`src/rtl/steer_pkg.sv`:
```
// Shared types and widths for the steering command scheduler.
package steer_pkg;
  localparam int ANGLE_W   = 12;
  localparam int TIMEOUT_W = 24;

  typedef enum logic [2:0] {
    ST_IDLE  = 3'd0,
    ST_ISSUE = 3'd1,
    ST_WAIT  = 3'd2,
    ST_ABORT = 3'd3,
    ST_DONE  = 3'd4
  } state_e;
endpackage

```
`src/rtl/steer_ch_tracker.sv`:
```
// Per-channel tracker: pending/issued state, startup_fail retry sequencing,
// and the channel's own angle_update / abort_angle pulses.
module steer_ch_tracker
  import steer_pkg::*;
#(
  parameter int MAX_RETRY = 2
) (
  input  logic clock,
  input  logic reset,
  input  logic clear_i,
  input  logic mask_i,
  input  logic issue_i,
  input  logic track_en_i,
  input  logic abort_now_i,
  input  logic clr_pend_i,
  input  logic angle_done_i,
  input  logic startup_fail_i,
  output logic pending_o,
  output logic issued_o,
  output logic done_o,
  output logic fail_o,
  output logic angle_update_o,
  output logic abort_angle_o
);
  localparam int RW = (MAX_RETRY > 0) ? $clog2(MAX_RETRY + 1) : 1;

  logic          pending_q, pending_d, issued_q, issued_d;
  logic          done_q, done_d, fail_q, fail_d;
  logic          upd_q, upd_d, abt_q, abt_d;
  logic          retry_upd_q, retry_upd_d, sf_prev_q;
  logic [RW-1:0] retry_q, retry_d;
  logic          sf_rise;

  assign sf_rise = startup_fail_i & ~sf_prev_q;

  // Next-state for tracking, retry and the per-channel pulses
  always_comb begin
    pending_d   = pending_q;
    issued_d    = issued_q;
    done_d      = done_q;
    fail_d      = fail_q;
    retry_d     = retry_q;
    upd_d       = 1'b0;
    abt_d       = 1'b0;
    retry_upd_d = 1'b0;
    if (clear_i) begin
      pending_d = mask_i;
      issued_d  = 1'b0;
      done_d    = 1'b0;
      fail_d    = 1'b0;
      retry_d   = '0;
    end else begin
      if (issue_i) begin
        upd_d    = 1'b1;
        issued_d = 1'b1;
      end else if (retry_upd_q && !abort_now_i) begin
        upd_d = 1'b1;
      end else begin
        upd_d = 1'b0;
      end
      // done beats a same-cycle startup_fail edge
      if (track_en_i && pending_q && issued_q) begin
        if (angle_done_i) begin
          pending_d = 1'b0;
          done_d    = 1'b1;
        end else if (sf_rise) begin
          if (retry_q < RW'(MAX_RETRY)) begin
            abt_d       = 1'b1;
            retry_upd_d = 1'b1;
            retry_d     = retry_q + RW'(1);
          end else begin
            pending_d = 1'b0;
            fail_d    = 1'b1;
          end
        end else begin
          retry_upd_d = 1'b0;
        end
      end else begin
        retry_upd_d = 1'b0;
      end
      if (abort_now_i) begin
        abt_d       = abt_d | (pending_q & issued_q);
        retry_upd_d = 1'b0;
      end else begin
        abt_d = abt_d;
      end
      if (clr_pend_i) begin
        pending_d = 1'b0;
      end else begin
        pending_d = pending_d;
      end
    end
  end

  // Tracker registers
  always_ff @(posedge clock) begin
    if (reset) begin
      pending_q   <= 1'b0;
      issued_q    <= 1'b0;
      done_q      <= 1'b0;
      fail_q      <= 1'b0;
      retry_q     <= '0;
      upd_q       <= 1'b0;
      abt_q       <= 1'b0;
      retry_upd_q <= 1'b0;
      sf_prev_q   <= 1'b0;
    end else begin
      pending_q   <= pending_d;
      issued_q    <= issued_d;
      done_q      <= done_d;
      fail_q      <= fail_d;
      retry_q     <= retry_d;
      upd_q       <= upd_d;
      abt_q       <= abt_d;
      retry_upd_q <= retry_upd_d;
      sf_prev_q   <= startup_fail_i;
    end
  end

  assign pending_o      = pending_q;
  assign issued_o       = issued_q;
  assign done_o         = done_q;
  assign fail_o         = fail_q;
  assign angle_update_o = upd_q;
  assign abort_angle_o  = abt_q;
endmodule

```
`src/rtl/steer_cmd_scheduler.sv`:
```
// Multi-wheel steering command scheduler: staggered issue, completion
// tracking, global timeout and abort handling.
module steer_cmd_scheduler
  import steer_pkg::*;
#(
  parameter int                   NUM_CH         = 4,
  parameter int                   STAGGER_CYCLES = 8,
  parameter logic [TIMEOUT_W-1:0] TIMEOUT_CYCLES = 24'd5000000,
  parameter int                   MAX_RETRY      = 2,
  parameter int                   ABORT_HOLD     = 4
) (
  input  logic                      clock,
  input  logic                      reset,
  input  logic                      pwm_enable,
  input  logic                      cmd_valid,
  output logic                      cmd_ready,
  input  logic [NUM_CH-1:0]         cmd_mask,
  input  logic [ANGLE_W*NUM_CH-1:0] cmd_angles,
  input  logic                      abort_req,
  output logic [ANGLE_W*NUM_CH-1:0] target_angle,
  output logic [NUM_CH-1:0]         angle_update,
  output logic [NUM_CH-1:0]         abort_angle,
  input  logic [NUM_CH-1:0]         angle_done,
  input  logic [NUM_CH-1:0]         startup_fail,
  output logic                      busy,
  output logic                      cmd_done,
  output logic [NUM_CH-1:0]         done_mask,
  output logic [NUM_CH-1:0]         fail_mask,
  output logic [NUM_CH-1:0]         timeout_mask,
  output logic                      aborted
);
  localparam int SW = (STAGGER_CYCLES > 0) ? $clog2(STAGGER_CYCLES + 1) : 1;
  localparam int HW = $clog2(ABORT_HOLD + 1);
  localparam logic [HW-1:0] HOLD_INIT = HW'(ABORT_HOLD - 1);

  state_e                      state_q, state_d;
  logic [SW-1:0]               stag_q, stag_d;
  logic [TIMEOUT_W-1:0]        tmo_q, tmo_d, tmo_inc;
  logic [HW-1:0]               hold_q, hold_d;
  logic [ANGLE_W*NUM_CH-1:0]   target_q, target_d;
  logic [NUM_CH-1:0]           tmo_mask_q, tmo_mask_d;
  logic                        aborted_q, aborted_d;
  logic                        busy_q, busy_d, cmd_ready_q, cmd_ready_d, cmd_done_q, cmd_done_d;
  logic [NUM_CH-1:0]           pending, issued, to_issue, lowest, issue_sel;
  logic                        clear_s, clr_pend_s, track_en_s, abort_now_s, stop_req;

  assign to_issue = pending & ~issued;
  assign lowest   = to_issue & (~to_issue + NUM_CH'(1));
  assign tmo_inc  = (tmo_q == {TIMEOUT_W{1'b1}}) ? tmo_q : tmo_q + TIMEOUT_W'(1);
  assign stop_req = abort_req | ~pwm_enable;

  // Command FSM with stagger, timeout and abort-hold counters
  always_comb begin
    state_d    = state_q;
    stag_d     = stag_q;
    tmo_d      = tmo_q;
    hold_d     = hold_q;
    target_d   = target_q;
    tmo_mask_d = tmo_mask_q;
    aborted_d  = aborted_q;
    issue_sel  = '0;
    clear_s    = 1'b0;
    clr_pend_s = 1'b0;
    track_en_s = 1'b0;
    case (state_q)
      ST_IDLE: begin
        if (cmd_valid && cmd_ready_q) begin
          target_d   = cmd_angles;
          tmo_mask_d = '0;
          aborted_d  = 1'b0;
          tmo_d      = '0;
          stag_d     = '0;
          clear_s    = 1'b1;
          state_d    = ST_ISSUE;
        end else begin
          state_d = ST_IDLE;
        end
      end
      ST_ISSUE, ST_WAIT: begin
        tmo_d = tmo_inc;
        // abort outranks timeout, which outranks completion tracking
        if (stop_req) begin
          state_d   = ST_ABORT;
          aborted_d = 1'b1;
          hold_d    = HOLD_INIT;
        end else if ((tmo_inc == TIMEOUT_CYCLES) && (pending != '0)) begin
          state_d    = ST_ABORT;
          tmo_mask_d = pending;
          hold_d     = HOLD_INIT;
        end else begin
          track_en_s = 1'b1;
          if (state_q == ST_WAIT) begin
            if (pending == '0) state_d = ST_DONE;
            else               state_d = ST_WAIT;
          end else if (stag_q != '0) begin
            stag_d = stag_q - SW'(1);
          end else if (to_issue != '0) begin
            issue_sel = lowest;
            stag_d    = SW'(STAGGER_CYCLES);
            if ((to_issue & ~lowest) == '0) state_d = ST_WAIT;
            else                            state_d = ST_ISSUE;
          end else begin
            state_d = ST_WAIT;
          end
        end
      end
      ST_ABORT: begin
        if (hold_q == '0) begin
          state_d    = ST_DONE;
          clr_pend_s = 1'b1;
        end else begin
          hold_d = hold_q - HW'(1);
        end
      end
      ST_DONE: state_d = ST_IDLE;
      default: state_d = ST_IDLE;
    endcase
  end

  assign abort_now_s = (state_d == ST_ABORT);
  assign busy_d      = (state_d != ST_IDLE);
  assign cmd_ready_d = (state_d == ST_IDLE);
  assign cmd_done_d  = (state_d == ST_DONE);

  // Control and status registers
  always_ff @(posedge clock) begin
    if (reset) begin
      state_q     <= ST_IDLE;
      stag_q      <= '0;
      tmo_q       <= '0;
      hold_q      <= '0;
      target_q    <= '0;
      tmo_mask_q  <= '0;
      aborted_q   <= 1'b0;
      busy_q      <= 1'b0;
      cmd_ready_q <= 1'b1;
      cmd_done_q  <= 1'b0;
    end else begin
      state_q     <= state_d;
      stag_q      <= stag_d;
      tmo_q       <= tmo_d;
      hold_q      <= hold_d;
      target_q    <= target_d;
      tmo_mask_q  <= tmo_mask_d;
      aborted_q   <= aborted_d;
      busy_q      <= busy_d;
      cmd_ready_q <= cmd_ready_d;
      cmd_done_q  <= cmd_done_d;
    end
  end

  for (genvar i = 0; i < NUM_CH; i++) begin : g_ch
    steer_ch_tracker #(.MAX_RETRY(MAX_RETRY)) u_trk (
      .clock          (clock),
      .reset          (reset),
      .clear_i        (clear_s),
      .mask_i         (cmd_mask[i]),
      .issue_i        (issue_sel[i]),
      .track_en_i     (track_en_s),
      .abort_now_i    (abort_now_s),
      .clr_pend_i     (clr_pend_s),
      .angle_done_i   (angle_done[i]),
      .startup_fail_i (startup_fail[i]),
      .pending_o      (pending[i]),
      .issued_o       (issued[i]),
      .done_o         (done_mask[i]),
      .fail_o         (fail_mask[i]),
      .angle_update_o (angle_update[i]),
      .abort_angle_o  (abort_angle[i])
    );
  end

  assign cmd_ready    = cmd_ready_q;
  assign busy         = busy_q;
  assign cmd_done     = cmd_done_q;
  assign aborted      = aborted_q;
  assign timeout_mask = tmo_mask_q;
  assign target_angle = target_q;
endmodule

```
`config.mk`:
```
export PLATFORM = asap7
export DESIGN_NAME = steer_cmd_scheduler
export DESIGN_NICKNAME = d
export VERILOG_FILES = /design/src/rtl/steer_pkg.sv /design/src/rtl/steer_ch_tracker.sv /design/src/rtl/steer_cmd_scheduler.sv
export SDC_FILE = /design/constraint.sdc
export NUM_CORES = 1
export LEC_CHECK = 0
export CAP_MARGIN = 20
export CORE_MARGIN = 1
export CORE_UTILIZATION = 50
export CORNER = TC
export CTS_BUF_LIST = BUFx8_ASAP7_75t_R
export CTS_CLUSTER_SIZE = 14
export DETAILED_ROUTE_END_ITERATION = 16
export DONT_BUFFER_PORTS = 1
export GPL_TIMING_DRIVEN = 0
export PLACE_DENSITY = 0.76
export SYNTH_ARGS = -nofsm -noshare
export SYNTH_HDL_FRONTEND = slang
export SYNTH_SLANG_ARGS = --single-unit
```
`constraint.sdc`:
```
# times in ps, capacitances in fF
create_clock -name clock -period 1030 [get_ports clock]
set_input_delay 0 -clock clock [delete_from_list [all_inputs] [get_ports clock]]
set_output_delay 0 -clock clock [all_outputs]
set_load 2 [all_outputs]
```
# [After elaboration in Yosys (flattened, before gate mapping)]
# Cells that the tools add are included.
[totals] elab_cells=268 regBits=130 in_bits=65
[op_classes] muxes=99 magnitude_cmp=4 n_reduce_logical=59 add_sub_neg=8 bitwise_logic=32 n_eq_ne=20
[op_table] cell="1-bit 2-to-1 mux" n=66
[op_table] cell="4-bit 2-to-1 mux" n=14
[op_table] cell="24-bit 2-to-1 mux" n=2
[op_table] cell="24-bit case mux with 2 select lines" n=1
[op_table] cell="4-bit AND reduction" n=9
[op_table] cell="3-bit 2-to-1 mux" n=10
[op_table] cell="4-bit nonzero test" n=7
[op_table] cell="24-bit by 1-bit adder with 24-bit output (second input constant)" n=1
[op_table] cell="24-bit by 23-bit == test with 1-bit output (second input constant)" n=1
[op_table] cell="24-bit == test (second input constant)" n=1
[op_table] cell="3-bit AND reduction" n=6
[op_table] cell="4-bit inequality test (second input constant)" n=4
[op_table] cell="4-bit case mux with 2 select lines" n=2
[op_table] cell="3-bit nonzero test" n=5
[op_table] cell="1-bit logical AND" n=14
[op_table] cell="2-bit inequality test (second input constant)" n=7
[op_table] cell="1-bit NOT" n=13
[op_table] cell="4-bit bitwise AND" n=3
[op_table] cell="4-bit NOT" n=3
[op_table] cell="2-bit AND reduction" n=6
[op_table] cell="3-bit by 2-bit == test with 1-bit output (second input constant)" n=3
[op_table] cell="3-bit logical NOT" n=3
[op_table] cell="3-bit case mux with 3 select lines" n=1
[op_table] cell="2-bit by 1-bit adder with 2-bit output (second input constant)" n=4
[op_table] cell="18 further kinds" n=36

# [Depth between registers and ports, before layout]
# Gate-level depths: netlist (run 1).
[logic_depth] word_depth=20 depth_mapped=13 depth_no_buf=9

# [By module]
# Synthesis (run 1) repeated with hierarchy kept, for this count alone.
[hier_totals] cells_unflattened=763 hier_area_um2=94.231
[by_module_without_submodules] module="steer_cmd_scheduler" area_per_inst_um2=68.861 instances=1 seq_area_each_um2=25.952 cells_each=559
[by_module_without_submodules] module="steer_ch_tracker" area_per_inst_um2=6.342 instances=4 seq_area_each_um2=2.916 cells_each=51

# [Worst setup path before layout (run 1)]
# OpenSTA, ideal clock, no wires.
[synth_timing] kind="flip-flop to flip-flop" start="reg tmo_q[1]" end="reg tmo_mask_q[0] (netlist: timeout_mask[0])" slack_ps=571.6 setup_time_ps=21.4 arrival_ps=437.0 stages_incl_launch_ff=12 n_path_buf=2 path_cell_list="DFFHQNx1 OR5x1 BUFx6f OR3x2 OR3x1 XNOR2x1 OR5x1 OR4x1 BUFx6f OR2x2 OR4x1 NAND3x1"
[synth_via] elab_chain_len=6 word_cells_on_any_way=7 cone_classes="add/sub (1); eq/ne (3); mux (1); reduce/logical (2)"
[synth_lines] item="from (decl)" line_no="steer_cmd_scheduler.sv:38" rtl="logic [TIMEOUT_W-1:0] tmo_q, tmo_d, tmo_inc;"
[synth_lines] item="from (signal assigned)" line_no="steer_cmd_scheduler.sv:141" rtl="tmo_q <= tmo_d;"
[synth_lines] item="24-bit by 1-bit adder with 24-bit output / 24-bit == test (equally long branches)" line_no="steer_cmd_scheduler.sv:49" rtl="assign tmo_inc = (tmo_q == {TIMEOUT_W{1'b1}}) ? tmo_q : tmo_q + TIMEOUT_W'(1);"
[synth_lines] item="24-bit 2-to-1 mux *" line_no="steer_cmd_scheduler.sv:49"
[synth_lines] item="24-bit by 23-bit == test with 1-bit output *" line_no="steer_cmd_scheduler.sv:86" rtl="end else if ((tmo_inc == TIMEOUT_CYCLES) && (pending != '0)) begin"
[synth_lines] item="1-bit logical AND *" line_no="steer_cmd_scheduler.sv:86"
[synth_lines] item="2-bit inequality test (no source line) *"
[synth_lines] item="4-bit AND reduction (no source line) *"
[synth_lines] item="to (signal assigned)" line_no="steer_cmd_scheduler.sv:144" rtl="tmo_mask_q <= tmo_mask_d;"
[synth_lines] item="to (decl)" line_no="steer_cmd_scheduler.sv:41" rtl="logic [NUM_CH-1:0] tmo_mask_q, tmo_mask_d;"
# Mark *: on every way between the ends. The rest lies on a longest branch, timed or not.
# A chain may end at the register's enable or synchronous reset.

# [Final worst setup path (run 1)]
[layout_timing] start="reg tmo_q[1]" end="reg g_ch[3].u_trk.done_q"
[layout_via] elab_chain_len=10 word_cells_on_any_way=11 cone_classes="add/sub (1); eq/ne (2); mux (4); reduce/logical (4)"
[layout_lines] item="24-bit by 1-bit adder with 24-bit output / 24-bit == test (equally long branches)" line_no="steer_cmd_scheduler.sv:49"
[layout_lines] item="24-bit 2-to-1 mux *" line_no="steer_cmd_scheduler.sv:49"
[layout_lines] item="24-bit by 23-bit == test with 1-bit output *" line_no="steer_cmd_scheduler.sv:86"
[layout_lines] item="1-bit logical AND *" line_no="steer_cmd_scheduler.sv:86"
[layout_lines] item="1-bit 2-to-1 mux *" line_no="steer_cmd_scheduler.sv:86"
[layout_lines] item="1-bit 2-to-1 mux *" line_no="steer_cmd_scheduler.sv:82" rtl="if (stop_req) begin"
[layout_lines] item="1-bit 2-to-1 mux *" line_no="steer_cmd_scheduler.sv:65" rtl="case (state_q)"
[layout_lines] item="1-bit logical AND * (2 in series)" line_no="steer_ch_tracker.sv:62" rtl="if (track_en_i && pending_q && issued_q) begin"
[layout_lines] item="2-bit AND reduction (no source line) *"
[layout_lines] item="to (signal assigned)" line_no="steer_ch_tracker.sv:110" rtl="done_q <= done_d;"
[layout_lines] item="to (decl)" line_no="steer_ch_tracker.sv:28" rtl="logic done_q, done_d, fail_q, fail_d;"
# Marks and branches as above.

==> flow_summary.ini, run 1 <==
[sta]
worstMarginPinSlew_ps = 68.3
min_period_over_period_pct = 51.1
slew_headroom_pct = 78.6
fin_setup_tns_ps = 0
finalSetupViolations = 0
slew_viol_final = 0
hold_viol_final = 0
worst_slack_ps = 504
hold_ws_ps = 3.74
fin_crit_ps = 526
rsz0062_at_grt = no
finClkSkew_ps = 4.55
max_freq_mhz = 1900

[critical_path]
worstPathMaxFanout = 10
end_kind = flip-flop
crit_path_start_kind = flip-flop
crit_type = flip-flop to flip-flop
worstPathRequired_ps = 1088
critical_path_arrival_ps = 584

[clock_tree]
cts_resized = 0
cts_tree = done
clk-insertion-delay-late_ps = 63
cts_root_buf = BUFx8
clock-sinks = 129
clockBufferDepth = 2
cts_made_buffers = 17
cts.reportedPaths.clkPinSlew_ps = 16
h-tree-depth = 4

[place]
post_dp_cell_area_um2 = 97.1
dp_slack_ps = 531
gp_congestion = 0.581
portBuffers = 0
hpwl_um = 1490

[layout]
largest_reg_flops = 48
drive_gt1_share_pct = 43.7
final_cell_mix = 253 x BUFx2, 129 x DFFHQNx1, 126 x INVx1, 75 x NAND2x1, 55 x OA211x2
fin_util_pct = 62.8
layout_commonest_cell = BUFx2
multi_input_area_um2 = 46.4
layout.nets = 1046
area_growth_pct = 23.0
fillerInstances = 846
fin_area_um2 = 116
num_antenna_cells = 0
final-seq-area_um2 = 37.6

[die]
num_rows = 50
core-area_um2 = 184
die-width_um = 15.7
die_h_um = 15.7
initial_core_util_pct = 51.1
ios = 137
die-area_um2 = 247

[yosys]
avgSynthCellArea_um2 = 0.124
yosysUniqueCellTypes = 40
synthesis.nets = 827
synth_seq_cells = 129
ys.flop_type = DFFHQNx1
synthesis.area_um2 = 94.2
synth_async_sr_flop_share_pct = 0
synth_cells = 762
synth_warnings = 1
yosysSeqAreaShare_pct = 39.9

[power_and_ir_drop]
ir_drop_mv = 1.53
total_leakage_power_nw = 108
powerDensity_mw_per_mm2 = 4990

[detailed_routing]
via_count = 7701
via_per_inst = 7.04
finalWirelength_um = 2320
drc = 0
wire_per_inst_um = 2.12
drt_iter0_markers = 278
final_antenna_net_count = 0
first_pass_iters = 4

[global_routing]
grt_pass1_vias = 7151
grt.overflow.total = 0
grt_max_degree = 17
grt_pass1_wl_um = 3530
globalRouteTotalUtil_pct = 11.0

[run]
maxCapViolations = 0

[hold_path]
min-delay-path-class = primary input to flip-flop

[run_status]
status = finished clean
synth_stat cells, types with 3 or more instances:
cell type	count	area share [%]
XNOR2x1	3	0.56
AO31x2	3	0.74
OA211x2	55	6.8
AND2x2	28	2.6
OR5x1	5	0.62
OR3x1	30	2.8
OA21x2	27	2.9
AO21x1	35	3.2
OAI21x1	7	0.87
AOI21x1	18	2.2
BUFx2	53	4.1
DFFHQNx1	129	40
AO32x1	12	1.5
AOI211x1	4	0.74
AO22x1	3	0.42
NAND3x1	5	0.85
INVx1	124	5.8
BUFx6f	5	0.77
AND4x1	9	0.97
OR4x1	33	3.6
NOR2x1	34	3.2
AND3x1	22	2.0
OR2x2	12	1.1
NAND2x1	75	7.0
NOR3x1	5	0.85
XNOR2x2	7	1.2
routing by layer:
metal / up-vias / global-route usage (%) / routed length, µm
M2: 4039 / 25.1 / 813
M6: 0 / 0 / 0
M3: 607 / 22.3 / 1130
M5: 0 / 2.56 / 65
M1: 2987 / - / -
M4: 68 / 3.46 / 303
M7: - / 0 / 0
critical path, stage by stage (launching register included):
cell and delay (ps):
DFFHQNx1 71, OR5x1 59, OR3x1 33, BUFx3 28
OR3x1 48, XNOR2x1 31, OR5x1 48, OR4x1 42
BUFx6f 26, AND2x4 27, BUFx6f 23, AND3x1 19
BUFx2 18, OA21x2 23, BUFx2 19
power by group:
part / switching (mW) / internal (mW) / total (mW)
clock network: 0.0624 / 0.0617 / 0.124
logic: 0.134 / 0.104 / 0.239
registers: 0.0208 / 0.194 / 0.215
total: 0.217 / 0.361 / 0.578
metrics by stage:
stage               std cells  power [mW]
finish                   1094       0.578
global route             1094       0.594
CTS                      1074       0.571
detailed placement        862       0.423
global placement          862       0.420
floorplan                 762       0.394
final cells by class:
type | count | area share (%)
tap | 100 | 2.52
timing repair buffer | 200 | 12.6
clock buffer | 17 | 2.57
buffer | 60 | 4.14
inverter | 124 | 4.68
multi-input combinational | 449 | 40.0
clock inverter | 15 | 1.01
sequential | 129 | 32.5
path summary, 6_finish.rpt:
| check | start | to | slack [ps] | cells past startpoint |
|---|---|---|---|---|
| max | tmo_q[1] | g_ch[3].u_trk.done_o | 504 | 14 |
| min | cmd_angles[11] | target_angle[11] | 4 | 4 |
| max reg2reg | tmo_q[1] | g_ch[3].u_trk.done_o | 504 | 14 |
| min reg2reg | g_ch[2].u_trk.done_o | g_ch[2].u_trk.done_o | 54 | 1 |
cells by family after synthesis:
logic type | synth area share [%]
buf+inv | 10.8
flops | 39.9
xor+xnor | 2.09
simple gates | 26.4
fa+ha+maj | 0.139
compound gates | 20.6
what timing repair did:
action	in CTS	in global routing
hold endpoints to repair	99	20
setup buffers	0	0
hold buffers	180	20
(Power assumes the default switching activity.)
==> run 2: changes to the inputs <==
Settings changed: ABC_AREA set to 1, PLACE_DENSITY 0.76 to 0.78.
Clock period 1030 ps to 480 ps, I/O delays scaled along.
==> run 2 against run 1 <==
  * Clock power up 130%
  * Worst setup slack got worse by 490 ps
  * Synthesized cell count is 3.9% higher
==> flow_summary.ini, run 2 <==
[yosys]
synth_async_sr_flop_share_pct = 0
synth.most_common_cell = INVx1
synth_top_area_share_pct = 38.7
yosysSeqAreaShare_pct = 38.7
synthesis.nets = 857
synthTopCellsByCount = 137 x INVx1, 129 x DFFHQNx1, 117 x OA21x2, 80 x NOR2x1, 55 x NAND2x1
synth_seq_cells = 129
yosysTopAreaCell = DFFHQNx1
synth_cells = 792
synth_warnings = 1
ys.flop_type = DFFHQNx1
yosysUniqueCellTypes = 31
ys_top_cells_by_area = DFFHQNx1 39%, OA21x2 12%, NOR2x1 7.2%, INVx1 6.2%, NAND2x1 4.9%
synthesis.area_um2 = 97.2
avgSynthCellArea_um2 = 0.123

[sta]
max_freq_mhz = 2160
hold_ws_ps = 4.82
min_period_over_period_pct = 96.6
finalSetupViolations = 0
slew_headroom_pct = 71.5
worstMarginPinSlew_ps = 91.1
slew_viol_final = 0
finClkSkew_ps = 4.52
hold_viol_final = 0
fin_crit_ps = 464

[critical_path]
cpMostUsedCell = NOR2x1
worstPathRequired_ps = 538
crit_path_start_kind = flip-flop
cp.buffers_inverters = 4
slowest_stage = DFFHQNx1
crit_type = flip-flop to flip-flop
end_kind = flip-flop
critical_path_arrival_ps = 522
worstPathMaxFanout = 6
cpPeakStageDelay_ps = 64
critPathTopFamily = simple AND/OR/NAND/NOR gates
crit_chain = NOR2x1 > NAND2x2 > BUFx3 > NOR2x2 > NAND2x2 > INVx1 > NAND2x1 > NOR2x1 > XOR2x1 > NOR2x1 > NAND2x1 > OAI21x1 > BUFx6f > NOR3x2 > NAND3x2 > NOR2x1 > BUFx2 > OA21x2

[layout]
num_antenna_cells = 0
fillerInstances = 926
layout.nets = 1140
layout_commonest_cell = BUFx2
final_cell_count_no_fill = 1190
drive_gt1_share_pct = 49.7
area_growth_pct = 29.2
final_cell_mix = 292 x BUFx2, 137 x INVx1, 125 x DFFHQNx1, 117 x OA21x2, 77 x NOR2x1
largest_reg_flops = 48

[detailed_routing]
first_pass_iters = 4
wl_m3_um = 1230
final_antenna_net_count = 0
via_count = 7821
drc = 0
wire_per_inst_um = 1.97
wl_m4_um = 165
finalWirelength_um = 2350
wl_m2_um = 791
via_per_inst = 6.57
drt_iter0_markers = 132

[global_routing]
grt_max_degree = 17
grt_pass1_vias = 7139
use_m2_pct = 21.2
globalRouteTotalUtil_pct = 10.8
grt.overflow.total = 0
m4_usage_pct = 3.08
grt_pass1_wl_um = 3420
grt.m3_usage_pct = 23.8
busiest_layer = M3

[clock_tree]
h-tree-depth = 4
cts.reportedPaths.clkPinSlew_ps = 16
cts_tree = done
clockBufferDepth = 2
cts_root_buf = BUFx8
cts_made_buffers = 17
clk-insertion-delay-late_ps = 63
clock-sinks = 129

[power_and_ir_drop]
ir_drop_mv = 4.10
total_leakage_power_nw = 116
powerDensity_mw_per_mm2 = 9630

[die]
initial_core_util_pct = 50.9
num_rows = 51
die_h_um = 15.9
die-width_um = 15.9
die-area_um2 = 254
core-area_um2 = 191
ios = 137

[run]
maxCapViolations = 0

[place]
portBuffers = 0
dpl.cell_count = 894
hpwl_um = 1440
gp_congestion = 0.577

[hold_path]
min-delay-path-class = primary input to flip-flop

[run_status]
status = finished clean
run 2: kinds of logic (layout without fill, tap and decap cells):
logic type	after synthesis	after routing	share of synthesized area [%]
DFF	129	129	38.7
buffers and inverters	184	480	9.73
AOI/OAI and AO/OA	227	227	25.0
and+or+nand+nor	241	241	24.8
xor gates and xnor gates	11	11	1.83
run 2: area by class of cell:
cell class | instances | area [µm²] | area share (%)
Sequential cell | 129 | 37.7 | 30.0
Clock inverter | 13 | 1.66 | 1.32
Timing Repair Buffer | 264 | 19.5 | 15.6
Multi-Input combinational cell | 479 | 51.0 | 40.6
Tap cell | 102 | 2.97 | 2.37
Inverter | 139 | 6.11 | 4.86
Buffer | 45 | 3.35 | 2.67
Clock buffer | 19 | 3.32 | 2.65
run 2: per-stage QoR:
stage | util (%) | setup slack, ps | total power, mW | area, µm² | setup TNS [ps]
finish | 65.7 | 16.4 | 1.21 | 126 | 0
global route | 65.7 | -0.304 | 1.24 | 126 | -0.304
CTS | 62.6 | 2.07 | 1.19 | 120 | 0
detailed placement | 52.4 | -47.4 | 0.846 | 100 | -1214
global placement | 52.4 | -48.9 | 0.843 | 100 | -1218
floorplan | - | 4.57 | 0.795 | 97.2 | 0
run 2: worst paths after layout:
| kind | from | to | slack, ps | cells past startpoint |
|---|---|---|---|---|
| max | tmo_q[2] | g_ch[1].u_trk.fail_o | 16 | 18 |
| min | reset | hold_q[0] | 5 | 4 |
| max reg2reg | tmo_q[2] | g_ch[1].u_trk.fail_o | 16 | 18 |
| min reg2reg | g_ch[3].u_trk.retry_upd_q | g_ch[3].u_trk.angle_update_o | 44 | 1 |
run 2: metal layers:
metal,up-vias,share of wire [%]
M1,3070,-
M2,4185,34
M3,420,52
M4,146,7.0
M5,0,6.8
M6,0,0
M7,-,0
run 2: what timing repair did:
item / 4_1_cts / 5_1_grt
setup buffers: 6 / 10
endpoints found under the hold margin: 89 / 32
setup endpoints to repair: 39 / 28
hold buffers: 187 / 61
gates resized for setup: 5 / 10
pin swaps: 4 / 5
gates cloned: 0 / 0
run 2: worst register-to-register path, stage delays in order, from the launching register on:
cell      delay [ps]
DFFHQNx1          64
NOR2x1            30
NAND2x2           26
BUFx3             27
NOR2x2            16
NAND2x2           23
INVx1             20
NAND2x1           17
NOR2x1            15
XOR2x1            29
NOR2x1            14
NAND2x1           15
OAI21x1           18
BUFx6f            27
NOR3x2            29
NAND3x2           31
NOR2x1            15
BUFx2             21
OA21x2            23
run 2: power by group:
part,internal [mW],total (mW),switching (mW)
Clock,0.149,0.290,0.141
Sequential,0.409,0.433,0.0243
Combinational,0.209,0.487,0.278
Total,0.767,1.21,0.443
==> run 3: changes to the inputs <==
==> constraint.sdc (replaced) <==
# times in ps, capacitances in fF
create_clock -name clock -period 480 [get_ports clock]
set_input_delay 24 -clock clock [delete_from_list [all_inputs] [get_ports clock]]
set_output_delay 24 -clock clock [all_outputs]
set_load 2 [all_outputs]
==> run 3 against run 2 <==
  * Sequential power is essentially flat
  * Global-route usage down 0.32 points
  * Via count shrank 5.6%
  * Combinational power down 4%
  * Cell area shrank 4.6%
  * Critical path depth stayed put
  * Clock power hardly changed
  * Wire length down 8.0%
  * Final cell count is 6.6% lower
  * Sequential cell count unchanged
  * Maximum frequency is essentially flat
  * Core utilization down 3.1 points
  * Largest power group unchanged
==> flow_summary.ini, run 3 (synthesis results as in run 2) <==
[detailed_routing]
via_per_inst = 6.64
final_antenna_net_count = 0
via_count = 7380
drc = 0
finalWirelength_um = 2160
drt_iter0_markers = 130
wire_per_inst_um = 1.95
first_pass_iters = 3

[run]
maxCapViolations = 0

[global_routing]
grt_pass1_wl_um = 3330
grt_pass1_vias = 6969
globalRouteTotalUtil_pct = 10.5
grt_max_degree = 17
grt.overflow.total = 0

[die]
die-area_um2 = 254
ios = 137
num_rows = 51
die-width_um = 15.9
core-area_um2 = 191
die_h_um = 15.9
initial_core_util_pct = 50.9

[layout]
layout_commonest_cell = BUFx2
largest_reg_flops = 48
layout.nets = 1061
fillerInstances = 933
final_cell_mix = 213 x BUFx2, 137 x INVx1, 125 x DFFHQNx1, 117 x OA21x2, 77 x NOR2x1
area_growth_pct = 23.2
num_antenna_cells = 0
drive_gt1_share_pct = 45.7

[critical_path]
end_kind = flip-flop
crit_type = flip-flop to flip-flop
crit_chain = NOR2x1 > NAND2x2 > BUFx3 > BUFx3 > INVx1 > NAND2x1 > NAND2x1 > OAI21x1 > NOR2x1 > NAND2x1 > NOR2x1 > NAND3x1 > OAI21x1 > BUFx6f > NOR2x2 > INVx1 > OR4x1 > AOI21x1
slowest_stage = DFFHQNx1
cpPeakStageDelay_ps = 64
worstPathRequired_ps = 527
worstPathMaxFanout = 7
crit_path_start_kind = flip-flop
critical_path_arrival_ps = 510

[clock_tree]
clk-insertion-delay-late_ps = 63
cts.reportedPaths.clkPinSlew_ps = 18
cts_root_buf = BUFx8
clockBufferDepth = 2
cts_tree = done
cts_made_buffers = 17
clock-sinks = 129
h-tree-depth = 4

[place]
gp_congestion = 0.577
portBuffers = 0
hpwl_um = 1440

[sta]
finClkSkew_ps = 4.65
rsz0062_at_grt = yes
slew_headroom_pct = 70.1
fin_crit_ps = 464
hold_ws_ps = 1.09
min_period_over_period_pct = 96.6
hold_viol_final = 0
worstMarginPinSlew_ps = 95.6
fin_setup_tns_ps = 0
max_freq_mhz = 2160
slew_viol_final = 0
finalSetupViolations = 0

[hold_path]
min-delay-path-class = primary input to flip-flop

[power_and_ir_drop]
powerDensity_mw_per_mm2 = 9950
ir_drop_mv = 3.81
total_leakage_power_nw = 111

[run_status]
status = finished clean
==> run 3: cell count changes in the layout (fill, tap and decap cells not counted), sizes merged <==
| cell | change |
|---|---|
| BUF | -79 |
==> run 3: per-layer routing <==
| layer | routed length [µm] | global-route usage [%] |
|---|---|---|
| M6 | 0 | 0 |
| M7 | 0 | 0 |
| M3 | 1100 | 22.7 |
| M5 | 155 | 4.69 |
| M2 | 746 | 20.5 |
| M4 | 155 | 2.87 |
==> run 3: path summary, 6_finish.rpt <==
| kind | from | to | slack [ps] | cells past startpoint |
|---|---|---|---|---|
| worst max-delay path | tmo_q[2] | g_ch[2].u_trk.angle_update_o | 16 | 18 |
| worst min register to register | g_ch[3].u_trk.retry_upd_q | g_ch[3].u_trk.angle_update_o | 44 | 1 |
| worst max register to register | tmo_q[2] | g_ch[2].u_trk.angle_update_o | 16 | 18 |
| worst min-delay path | startup_fail[1] | g_ch[1].u_trk.retry_q[0] | 1 | 3 |
==> run 3: final cells by class <==
cell class,count,area [µm²],share of cell area [%]
flip-flops and latches,129,37.7,31.4
well taps,102,2.97,2.48
inverters,139,6.11,5.10
clock buffers,19,3.32,2.77
multi-input cells,479,50.9,42.5
plain buffers,45,3.35,2.80
clock inverters,13,1.66,1.39
repair buffers,185,13.8,11.5
==> run 3: what timing repair did <==
| item | in CTS | in global routing |
|---|---|---|
| hold buffers | 160 | 9 |
| endpoints found under the hold margin | 76 | 9 |
| gates cloned | 0 | 0 |
| setup endpoints to repair | 39 | 27 |
| pin swaps | 4 | 4 |
| gates resized for setup | 5 | 9 |
| setup buffers | 6 | 10 |
==> run 3: critical path, delay by kind of cell, from the launching register on <==
family                 cells  cell delay, ps
DFF                        1              64
buffers and inverters      5             114
AOI/OAI and AO/OA          3              44
and+or+nand+nor           10             219
==> run 3: power by group <==
group          internal (mW)  total [mW]  switching, mW
sequential             0.409       0.433         0.0236
combinational          0.199       0.469          0.269
clock                  0.149       0.291          0.142
total                  0.757        1.19          0.435
==> run 3: per-stage QoR <==
step | cells | area [µm²] | worst slack, ps | power, mW | util (%)
floorplan | 792 | 97.2 | 4.57 | 0.795 | -
global placement | 894 | 100 | -48.9 | 0.843 | 52.4
detailed placement | 894 | 100 | -47.4 | 0.846 | 52.4
CTS | 1092 | 118 | 1.75 | 1.18 | 61.6
global route | 1111 | 120 | -1.43 | 1.22 | 62.7
finish | 1111 | 120 | 16.1 | 1.19 | 62.7
